==> config.mk <==
export PLATFORM = asap7
export DESIGN_NAME = mem_bus_arbiter
export DESIGN_NICKNAME = d
export VERILOG_FILES = /design/src/rtl/mem_map_pkg.sv /design/src/rtl/mem_region_decode.sv /design/src/rtl/mem_bus_arbiter.sv
export SDC_FILE = /design/constraint.sdc
export NUM_CORES = 1
export LEC_CHECK = 0
export ABC_CLOCK_PERIOD_IN_PS = 579
export BUFFER_PORTS_ARGS = -buffer_cell BUFx2_ASAP7_75t_R
export CAP_MARGIN = 20
export CORE_MARGIN = 1.5
export CORE_UTILIZATION = 25
export CORNER = BC
export CTS_CLUSTER_SIZE = 16
export DETAILED_ROUTE_END_ITERATION = 8
export GPL_TIMING_DRIVEN = 1
export PLACE_DENSITY = 0.63
export SLEW_MARGIN = 20
export SYNTH_ARGS = -nofsm -noshare
export SYNTH_HDL_FRONTEND = slang
export SYNTH_SLANG_ARGS = --single-unit
export TNS_END_PERCENT = 20
==> constraint.sdc <==
# times in ps, capacitances in fF
create_clock -name clk -period 579 [get_ports clk]
set_input_delay 57.9 -clock clk [delete_from_list [all_inputs] [get_ports clk]]
set_output_delay 57.9 -clock clk [all_outputs]
set_load 10 [all_outputs]
==> src/rtl/mem_map_pkg.sv <==
// Memory map shared by the bus arbiter and its region decoder:
// region bases, one-hot slave selects, FSM states and default wait states.
package mem_map_pkg;

  localparam logic [15:0] REGION_FLASH  = 16'h0000;
  localparam logic [15:0] REGION_BRAM   = 16'h0001;
  localparam logic [15:0] REGION_SRAM   = 16'h0002;
  localparam logic [15:0] REGION_PERIPH = 16'h0003;

  localparam logic [3:0] MEM_SEL_NONE   = 4'b0000;
  localparam logic [3:0] MEM_SEL_FLASH  = 4'b0001;
  localparam logic [3:0] MEM_SEL_BRAM   = 4'b0010;
  localparam logic [3:0] MEM_SEL_SRAM   = 4'b0100;
  localparam logic [3:0] MEM_SEL_PERIPH = 4'b1000;

  typedef enum logic [1:0] {
    IDLE   = 2'd0,
    ACCESS = 2'd1,
    ERROR  = 2'd2
  } state_e;

  localparam int WS_FLASH_DEF  = 3;
  localparam int WS_BRAM_DEF   = 0;
  localparam int WS_SRAM_DEF   = 1;
  localparam int WS_PERIPH_DEF = 2;

endpackage

==> src/rtl/mem_region_decode.sv <==
// Maps the upper address half-word onto a one-hot slave select;
// anything above the peripheral region is flagged invalid.
module mem_region_decode
  import mem_map_pkg::*;
(
  input  logic [15:0] addr_hi_i,
  output logic [3:0]  sel_o,
  output logic        invalid_o
);

  always_comb begin
    sel_o     = MEM_SEL_NONE;
    invalid_o = 1'b0;
    case (addr_hi_i)
      REGION_FLASH:  sel_o = MEM_SEL_FLASH;
      REGION_BRAM:   sel_o = MEM_SEL_BRAM;
      REGION_SRAM:   sel_o = MEM_SEL_SRAM;
      REGION_PERIPH: sel_o = MEM_SEL_PERIPH;
      default:       invalid_o = 1'b1;
    endcase
  end

endmodule

==> src/rtl/mem_bus_arbiter.sv <==
// Two-master round-robin arbiter for the shared memory bus: grants in IDLE,
// latches the request, counts region wait states and returns done/err/rdata.
module mem_bus_arbiter
  import mem_map_pkg::*;
#(
  parameter int WS_FLASH  = WS_FLASH_DEF,
  parameter int WS_BRAM   = WS_BRAM_DEF,
  parameter int WS_SRAM   = WS_SRAM_DEF,
  parameter int WS_PERIPH = WS_PERIPH_DEF,
  parameter int CNT_W     = 4
) (
  input  logic        clk,
  input  logic        rst,
  input  logic        m0_req,
  input  logic [31:0] m0_addr,
  input  logic        m0_we,
  input  logic [31:0] m0_wdata,
  output logic [31:0] m0_rdata,
  output logic        m0_done,
  output logic        m0_err,
  input  logic        m1_req,
  input  logic [31:0] m1_addr,
  input  logic        m1_we,
  input  logic [31:0] m1_wdata,
  output logic [31:0] m1_rdata,
  output logic        m1_done,
  output logic        m1_err,
  output logic        mem_en,
  output logic [3:0]  mem_sel,
  output logic [31:0] mem_addr,
  output logic        mem_we,
  output logic [31:0] mem_wdata,
  input  logic [31:0] mem_rdata
);

  state_e            state_q, state_d;
  logic              owner_q, owner_d;
  logic              last_grant_q, last_grant_d;
  logic [31:0]       addr_q, addr_d;
  logic              we_q, we_d;
  logic [31:0]       wdata_q, wdata_d;
  logic [3:0]        sel_q, sel_d;
  logic [CNT_W-1:0]  cnt_q, cnt_d;

  logic              gnt;
  logic [31:0]       gnt_addr;
  logic [3:0]        dec_sel;
  logic              dec_invalid;
  logic              fin_done;
  logic              fin_err;
  logic [31:0]       fin_rdata;

  function automatic logic [CNT_W-1:0] wait_states(input logic [3:0] sel);
    case (sel)
      MEM_SEL_FLASH:  return CNT_W'(WS_FLASH);
      MEM_SEL_BRAM:   return CNT_W'(WS_BRAM);
      MEM_SEL_SRAM:   return CNT_W'(WS_SRAM);
      MEM_SEL_PERIPH: return CNT_W'(WS_PERIPH);
      default:        return '0;
    endcase
  endfunction

  // On contention the master that did not win last time is granted.
  always_comb begin
    if (m0_req && m1_req) gnt = ~last_grant_q;
    else                  gnt = m1_req;
    gnt_addr = gnt ? m1_addr : m0_addr;
  end

  mem_region_decode u_decode (
    .addr_hi_i (gnt_addr[31:16]),
    .sel_o     (dec_sel),
    .invalid_o (dec_invalid)
  );

  always_ff @(posedge clk) begin
    if (rst) begin
      state_q      <= IDLE;
      owner_q      <= 1'b0;
      last_grant_q <= 1'b1;
      addr_q       <= '0;
      we_q         <= 1'b0;
      wdata_q      <= '0;
      sel_q        <= MEM_SEL_NONE;
      cnt_q        <= '0;
    end else begin
      state_q      <= state_d;
      owner_q      <= owner_d;
      last_grant_q <= last_grant_d;
      addr_q       <= addr_d;
      we_q         <= we_d;
      wdata_q      <= wdata_d;
      sel_q        <= sel_d;
      cnt_q        <= cnt_d;
    end
  end

  always_comb begin
    state_d      = state_q;
    owner_d      = owner_q;
    last_grant_d = last_grant_q;
    addr_d       = addr_q;
    we_d         = we_q;
    wdata_d      = wdata_q;
    sel_d        = sel_q;
    cnt_d        = cnt_q;
    case (state_q)
      IDLE: begin
        if (m0_req || m1_req) begin
          owner_d      = gnt;
          last_grant_d = gnt;
          addr_d       = gnt_addr;
          we_d         = gnt ? m1_we : m0_we;
          wdata_d      = gnt ? m1_wdata : m0_wdata;
          if (dec_invalid) begin
            sel_d   = MEM_SEL_NONE;
            state_d = ERROR;
          end else begin
            sel_d   = dec_sel;
            cnt_d   = wait_states(dec_sel);
            state_d = ACCESS;
          end
        end
      end
      ACCESS: begin
        if (cnt_q == '0) state_d = IDLE;
        else             cnt_d   = cnt_q - 1'b1;
      end
      ERROR:   state_d = IDLE;
      default: state_d = IDLE;
    endcase
  end

  // Bus outputs come only from the latches and are zeroed outside ACCESS.
  always_comb begin
    mem_en    = 1'b0;
    mem_sel   = MEM_SEL_NONE;
    mem_addr  = '0;
    mem_we    = 1'b0;
    mem_wdata = '0;
    fin_done  = 1'b0;
    fin_err   = 1'b0;
    fin_rdata = '0;
    case (state_q)
      ACCESS: begin
        mem_en    = 1'b1;
        mem_sel   = sel_q;
        mem_addr  = addr_q;
        mem_we    = we_q;
        mem_wdata = wdata_q;
        if (cnt_q == '0) begin
          fin_done  = 1'b1;
          fin_rdata = we_q ? 32'h0 : mem_rdata;
        end
      end
      ERROR: begin
        fin_done = 1'b1;
        fin_err  = 1'b1;
      end
      default: ;
    endcase
    m0_done  = fin_done && !owner_q;
    m0_err   = fin_err  && !owner_q;
    m0_rdata = owner_q ? 32'h0 : fin_rdata;
    m1_done  = fin_done && owner_q;
    m1_err   = fin_err  && owner_q;
    m1_rdata = owner_q ? fin_rdata : 32'h0;
  end

endmodule

==> out/qor.csv, run 1 <==
metric;value;unit
Final Critical Period;411;ps
CP Capture Type;output pin;
synth cell count leaders;AND2x2, DFFHQNx1, NOR2x1;
syn nets;765;
largest family of logic cells by synthesized area;simple AND/OR/NAND/NOR gates;
Max rail drop VDD;0.00166;V
fin util;0.344;
R2R Path Start;state_q[0];
Synth area leader;DFFHQNx1;
Critical Path End;mem_addr[17];
Slew Limit Fails;0;
register area share after synthesis;0.321;
first-pass GRT wire length;3250;um
Final Hold Viols;0;
Peak Freq;2430;MHz
crit path cell chain;INVx1, NAND2x2, BUFx3, NOR2x1, BUFx2;
vias in the first global route;5927;
most common cell in the synthesized netlist;AND2x2;
r2r setup slk;219;ps
Initial Util;0.254;
top post-synthesis cells by area;DFFHQNx1, AND2x2, OA211x2, NOR2x1, AO21x1;
CP Max Fanout;42;
number of core rows;61;
PD cells;6490;nW/um^2
Simple-Gate Fraction of Synth Area;0.378;
Residual DRC;0;
P&R area growth vs syn;35.3;%
final WL;2180;um
Hold Crit Depth;2;
share of cells above drive strength 1;0.621;
crit-path max cell delay;53;ps
HP Class;in -> reg;
Sink Count;77;
GPL Wtd Cong;0.540;
asr flop ratio synth;0;
Most used DFF post-synth;DFFHQNx1;
Worst R2R End;cnt_q[1];
Root Driver;BUFx4;
Yosys top cell area share;0.321;
Ports;304;
drt pass-1 iters;4;
nets;1033;
CTS clock-pin slew for the worst setup and hold paths;18;ps
crit start category;flip-flop;
Slowest-stage cell, CP;BUFx3;
Core Box Area;275;sq um
Leak Pwr;61.0;nW
grt ovf;0;
flops & latches, synth;77;
total CTS buffers;9;
Critical Path Source;state_q[0];
WS Path Type;reg -> out;
adder-cell share of the synthesized area;0;
worst skew pair latency;47;ps
compound-cell area share of the yosys netlist;0.232;
Die Y;19.7;um
outcome;complete, no violations;
vias per cell;6.26;
antenna viol nets, final;0;
Post-CTS Setup Inserts;0;
TNS Setup;0;ps
hpwl dp;1730;um
synthesized area per cell;0.117;sq um
Worst Slack Setup Final;168;ps
r2r worst-path depth;7;
distinct cell type count after synthesis;24;
largest net degree at the start of global routing;68;
pre-CTS setup slack;224;ps
skew final;2.56;ps
CTS tree;done;
Initial DRC Count;149;
Gate Count Post-Synth;599;
CP required;521;ps
DR vias;6221;
XOR/XNOR share of the synthesized area;0.00689;
die area;389;sq um
Synth Cell Area;69.9;sq um
H-tree levels;3;
CTS Hold Bufs;0;
GRT Total Usage;0.0650;
width of the die;19.7;um
Final period util;0.709;
unrepaired setup endpoints after global routing;no;
Antenna diodes;0;
yosys warns;1;
Tightest Pin Transition;192;ps
Resize count post-CTS;0;
Slew HR;0.399;
# Max-Cap Violations;0;
clk buf depth;2;
PortBufs;303;
Hold Slack;25.2;ps
endpoints failing setup;0;
routed len/inst;2.19;um
CP arrival;353;ps
## cell families (layout without fill, tap and decap cells)
family / after synthesis / after routing
DFF: 77 / 77
AOI/OAI and AO/OA: 155 / 155
buffers and inverters: 64 / 336
and+or+nand+nor: 300 / 300
xor gates and xnor gates: 3 / 3
## how the worst min path moves through the flow
stage	slack, ps	start	endpoint
final	25	rst	sel_q[0]
after global routing	24	rst	sel_q[0]
after detailed placement	42	cnt_q[3]	cnt_q[3]
after CTS	24	rst	sel_q[0]
after global placement	42	addr_q[17]	addr_q[17]
after floorplan	40	cnt_q[3]	cnt_q[3]
## report_power, final
group	total [W]	leakage, nW	internal (W)	switching, W
registers	0.000254	12.4	0.000233	0.0000205
logic	0.000195	46.8	0.0000945	0.000101
clock network	0.000165	1.82	0.0000923	0.0000723
total	0.000614	61.0	0.000420	0.000193
## worst max-delay path, delay by kind of cell (launching register included)
family / cells / cell delay, ps
buf+inv: 3 / 104
simple gates: 2 / 75
flops: 1 / 50
## cell type report
| cell class | count | area (sq um) |
|---|---|---|
| inverters | 13 | 0.583 |
| fillers | 1404 | 180 |
| well taps | 122 | 3.56 |
| repair buffers | 308 | 22.6 |
| multi-input cells | 458 | 43.2 |
| clock buffers | 14 | 2.06 |
| clock inverters | 1 | 0.0729 |
| flip-flops and latches | 77 | 22.5 |
## cells in the final DEF, fill, tap and decap left out, drive strengths merged
cell type	netlist	final
OR5	4	4
OAI21	2	2
AND3	7	7
OA21	7	7
BUF	51	322
AOI21	2	2
INV	13	14
AOI221	1	1
DFFHQN	77	77
AO32	3	3
AOI211	1	1
OR3	3	3
OAI22	1	1
NOR2	73	73
OA211	67	67
NAND2	68	68
AND2	137	137
OR4	5	5
AO221	2	2
AND4	1	1
XNOR2	3	3
AO21	69	69
OR2	2	2
## metal layers
layer | vias to the layer above | routed length [um] | track usage | part of all wire
M7 | - | 0 | 0 | 0
M6 | 0 | 0 | 0 | 0
M5 | 4 | 169 | 0.0319 | 0.078
M4 | 166 | 280 | 0.0347 | 0.13
M3 | 435 | 920 | 0.118 | 0.42
M2 | 3075 | 805 | 0.137 | 0.37
M1 | 2541 | - | - | -
## through the flow
step | cells | cell area (sq um) | power (W)
6_report | 993 | 94.6 | 0.000614
5_1_grt | 993 | 94.6 | 0.000633
4_1_cts | 993 | 94.6 | 0.000618
3_5_place_dp | 978 | 92.4 | 0.000456
3_3_place_gp | 978 | 92.4 | 0.000455
2_1_floorplan | 599 | 69.9 | 0.000409
## sequential cells by signal (all words and copies together), names as in the netlist
signal        count
addr_q           32
owner_q           1
sel_q             4
state_q           2
last_grant_q      1
cnt_q             4
wdata_q          32
we_q              1
No activity file was read; power rests on OpenSTA's default activity.
==> inputs of run 2 (changes only) <==
--- a/config.mk
+++ b/config.mk
@@ -5,7 +5,7 @@
 export SDC_FILE = /design/constraint.sdc
 export NUM_CORES = 1
 export LEC_CHECK = 0
-export ABC_CLOCK_PERIOD_IN_PS = 579
+export ABC_CLOCK_PERIOD_IN_PS = 349
 export BUFFER_PORTS_ARGS = -buffer_cell BUFx2_ASAP7_75t_R
 export CAP_MARGIN = 20
 export CORE_MARGIN = 1.5
@@ -14,7 +14,7 @@
 export CTS_CLUSTER_SIZE = 16
 export DETAILED_ROUTE_END_ITERATION = 8
 export GPL_TIMING_DRIVEN = 1
-export PLACE_DENSITY = 0.63
+export PLACE_DENSITY = 0.64
 export SLEW_MARGIN = 20
 export SYNTH_ARGS = -nofsm -noshare
 export SYNTH_HDL_FRONTEND = slang
==> constraint.sdc (replaced) <==
# times in ps, capacitances in fF
create_clock -name clk -period 349 [get_ports clk]
set_input_delay 34.9 -clock clk [delete_from_list [all_inputs] [get_ports clk]]
set_output_delay 34.9 -clock clk [all_outputs]
set_load 10 [all_outputs]
==> run 2 against run 1 <==
  * Power grew 58%
  * Largest power group unchanged
  * Register-to-register slack lost 110 ps
  * Critical path depth grew 2
  * First-iteration DRC count shrank 16%
  * Clock skew shrank 0.33 ps
==> out/qor.csv, run 2 (synthesis results as in run 1) <==
metric;value;unit
first-pass GRT wire length;3190;um
R2R Path Start;state_q[0];
r2r setup slk;112;ps
Initial DRC Count;125;
hold endpoint;sel_q[0];
drt pass-1 iters;4;
antenna viol nets, final;0;
CP required;314;ps
Tightest Pin Transition;171;ps
HP Class;in -> reg;
Post-CTS Setup Inserts;0;
GPL Wtd Cong;0.534;
H-tree levels;3;
Int Power;0.000652;W
Reg power frac;0.434;
crit start category;flip-flop;
die area;389;sq um
clk buf depth;2;
Final period util;0.919;
routed len/inst;2.15;um
sw power;0.000319;W
CP Max Fanout;17;
Slew Limit Fails;0;
final WL;2140;um
GRT Total Usage;0.0640;
Sink Count;77;
M4 Usage GRT;0.0342;
nets;1036;
total CTS buffers;9;
CTS clock-pin slew for the worst setup and hold paths;17;ps
hpwl dp;1690;um
CTS Hold Bufs;0;
worst skew pair latency;47;ps
# Max-Cap Violations;0;
global route hottest layer;M2;
Antenna diodes;0;
Initial Util;0.254;
DR vias;6185;
endpoints failing setup;0;
final total power;0.000971;W
Max rail drop VDD;0.00313;V
largest net degree at the start of global routing;75;
Resize count post-CTS;0;
Root Driver;BUFx4;
Ports;304;
Die Y;19.7;um
PD cells;10300;nW/um^2
unrepaired setup endpoints after global routing;no;
Peak Freq;3120;MHz
CP arrival;286;ps
vias per cell;6.21;
Hold Crit Depth;2;
outcome;complete, no violations;
Final Critical Period;321;ps
most frequent cells in the layout;BUFx2, AND2x2, DFFHQNx1, NOR2x1, AO21x1;
global-route track usage on M3;0.111;
routing usage on M2;0.137;
Largest regs;addr_q (32), wdata_q (32);
number of core rows;61;
Residual DRC;0;
width of the die;19.7;um
Comb power frac;0.333;
CTS tree;done;
grt ovf;0;
Worst R2R End;cnt_q[1];
Core Box Area;275;sq um
vias in the first global route;5888;
Slew HR;0.465;
Switching Share;0.328;
P&R area growth vs syn;35.3;%
Critical Path Source;cnt_q[0];
Clock Power Share;0.233;
r2r worst-path depth;7;
WS Path Type;reg -> out;
Fill cells;1384;
Leak Pwr;61.0;nW
share of cells above drive strength 1;0.622;
TNS Setup;0;ps
worst hold start;rst;
skew final;2.23;ps
commonest non-fill, non-tap cell in the layout;BUFx2;
Final Hold Viols;0;
CP Capture Type;output pin;
PortBufs;303;
-- run 2: metal layers --
| layer | share of wire | vias up | wire (um) |
|---|---|---|---|
| M7 | 0 | - | 0 |
| M4 | 0.12 | 169 | 259 |
| M6 | 0 | 0 | 0 |
| M5 | 0.089 | 0 | 190 |
| M2 | 0.38 | 3086 | 814 |
| M3 | 0.41 | 383 | 872 |
| M1 | - | 2547 | - |
-- run 2: final cells by class --
| type | count | area [sq um] | area share |
|---|---|---|---|
| flip-flops and latches | 77 | 22.5 | 0.238 |
| clock inverters | 3 | 0.219 | 0.00231 |
| inverters | 13 | 0.583 | 0.00617 |
| repair buffers | 311 | 23.1 | 0.244 |
| multi-input cells | 458 | 43.2 | 0.457 |
| clock buffers | 12 | 1.46 | 0.0154 |
| well taps | 122 | 3.56 | 0.0376 |
-- run 2: worst max-delay path by stage --
stage / to / slack (ps) / cells past startpoint
after floorplan: mem_addr[13] / 116 / 6
after global placement: m1_rdata[17] / 85 / 7
after detailed placement: m1_rdata[18] / 80 / 7
after CTS: m1_rdata[18] / 26 / 7
after global routing: m1_rdata[20] / 14 / 8
final: m1_rdata[18] / 28 / 7
-- run 2: worst max-delay path, cell delays in order, from the launching register on --
cell	delay, ps
DFFHQNx1	49
AND2x2	22
AND3x1	23
AND2x2	19
AND3x1	45
BUFx3	32
AND2x2	19
BUFx2	25
-- run 2: power groups by stage --
stage	clock, W	combinational [W]	sequential [W]
after detailed placement	0	0.000322	0.000433
after global routing	0.000242	0.000338	0.000423
after floorplan	0	0.000249	0.000430
final	0.000227	0.000323	0.000421
after CTS	0.000233	0.000322	0.000421
after global placement	0	0.000321	0.000433
-- run 2: stage by stage --
step	std cells	utilization	area [sq um]	setup WS [ps]	hold WS [ps]
2_1_floorplan	599	-	69.9	116	39.8
3_3_place_gp	981	0.338	92.9	84.8	43.0
3_5_place_dp	981	0.338	92.9	79.7	41.7
4_1_cts	996	0.344	94.5	26.1	0.695
5_1_grt	996	0.344	94.5	14.4	0.380
6_report	996	0.344	94.5	28.4	1.93
==> inputs of run 3 (changes only) <==
==> constraint.sdc (replaced) <==
# times in ps, capacitances in fF
create_clock -name clk -period 349 [get_ports clk]
set_input_delay 69.8 -clock clk [delete_from_list [all_inputs] [get_ports clk]]
set_output_delay 69.8 -clock clk [all_outputs]
set_load 10 [all_outputs]
==> run 3 against run 2 <==
  * Register-to-register slack about the same
  * First-iteration DRC count decreased by 6.4%
  * Global-route usage about the same
  * Wire length increased by 0.56%
  * Sequential power about the same
  * Cell area increased by 0.49%
  * Via count decreased by 0.16%
  * Power increased by 4.0%
  * Die area unchanged
  * Flip-flop and latch count unchanged
  * Non-clock buffer count increased by 1
  * Largest cell class unchanged
  * Highest routed layer unchanged
==> out/qor.csv, run 3 (synthesis results as in run 1) <==
metric;value;unit
Slew HR;0.446;
endpoints failing setup;0;
sw power;0.000331;W
first-pass GRT wire length;3230;um
H-tree levels;3;
Final period util;0.952;
Sink Count;77;
Peak Freq;3010;MHz
die area;389;sq um
CP Capture Type;output pin;
Residual DRC;0;
Max rail drop VDD;0.00330;V
crit start category;flip-flop;
Die Y;19.7;um
worst skew pair latency;48;ps
commonest non-fill, non-tap cell in the layout;BUFx2;
M4 wire len;252;um
Core Box Area;275;sq um
outcome;complete, no violations;
GPL Wtd Cong;0.532;
unrepaired setup endpoints after global routing;no;
Antenna diodes;0;
vias in the first global route;6006;
Tightest Pin Transition;177;ps
hpwl dp;1670;um
Ports;304;
Int Power;0.000679;W
largest net degree at the start of global routing;75;
skew final;2.54;ps
most frequent cells in the layout;BUFx2, AND2x2, DFFHQNx1, NOR2x1, AO21x1;
CTS clock-pin slew for the worst setup and hold paths;20;ps
antenna viol nets, final;0;
# Max-Cap Violations;0;
Final Hold Viols;0;
Root Driver;BUFx4;
Hold Crit Depth;2;
clk buf depth;2;
M3 Wirelength;894;um
total CTS buffers;9;
Final Non-Filler Cells;998;
WS Path Type;reg -> out;
CTS tree;done;
nets;1037;
Final Critical Period;332;ps
Clock Power Share;0.263;
grt ovf;0;
Switching Share;0.328;
CP Max Fanout;32;
pre-CTS setup slack;71.3;ps
Resize count post-CTS;0;
DP Cell Count;982;
Initial Util;0.254;
P&R area growth vs syn;35.9;%
number of core rows;61;
CP required;279;ps
drt pass-1 iters;4;
share of cells above drive strength 1;0.623;
TNS Setup;0;ps
CTS Hold Bufs;0;
final WL;2150;um
PortBufs;303;
r2r worst-path depth;7;
HP Class;in -> reg;
PD cells;10600;nW/um^2
vias per cell;6.19;
Post-CTS Setup Inserts;0;
Slew Limit Fails;0;
wl on M2;831;um
Leak Pwr;61.5;nW
CP arrival;262;ps
DR vias;6175;
Worst Slack Setup Final;16.9;ps
Initial DRC Count;117;
GRT Total Usage;0.0643;
routed len/inst;2.15;um
Reg power frac;0.416;
Largest regs;addr_q (32), wdata_q (32);
width of the die;19.7;um
Comb power frac;0.320;
## run 3: final cells by class
type                       count  area (sq um)
multi-input combinational    458          43.2
timing repair buffer         312          23.2
clock buffer                  13          1.78
fill                        1356           180
clock inverter                 3         0.277
inverter                      13         0.583
tap                          122          3.56
sequential                    77          22.5
## run 3: layer usage
metal / up-vias / share of wire / GRT usage
M1: 2550 / - / -
M2: 3075 / 0.39 / 0.140
M3: 398 / 0.42 / 0.113
M4: 152 / 0.12 / 0.0332
M5: 0 / 0.079 / 0.0324
M6: 0 / 0 / 0
M7: - / 0 / 0
## run 3: power groups by stage
stage	registers, W	clock network, W	logic, W
3_3_place_gp	0.000433	0	0.000320
5_1_grt	0.000423	0.000280	0.000338
3_5_place_dp	0.000433	0	0.000322
4_1_cts	0.000421	0.000271	0.000323
2_1_floorplan	0.000430	0	0.000249
6_report	0.000420	0.000266	0.000323
## run 3: path summary, 6_finish.rpt
kind              startpoint            to  slack [ps]
setup reg to reg  state_q[0]      cnt_q[1]         111
hold reg to reg     cnt_q[3]      cnt_q[3]          42
setup / recovery    cnt_q[0]  m1_rdata[18]          17
hold / removal           rst      sel_q[0]          35
## run 3: critical path: stages, from the launching register on
cell and delay (ps):
DFFHQNx1 49, AND2x2 21, AND3x1 23, AND2x2 19
AND3x1 18, BUFx3 30, AND2x2 22, BUFx2 25
## run 3: stage by stage
stage / util / hold WS [ps] / power, W / cell area, sq um
finish: 0.346 / 35.0 / 0.00101 / 95.0
global route: 0.346 / 34.1 / 0.00104 / 95.0
CTS: 0.346 / 33.7 / 0.00101 / 95.0
detailed placement: 0.338 / 41.8 / 0.000755 / 92.9
global placement: 0.338 / 41.2 / 0.000753 / 92.9
floorplan: - / 39.8 / 0.000679 / 69.9
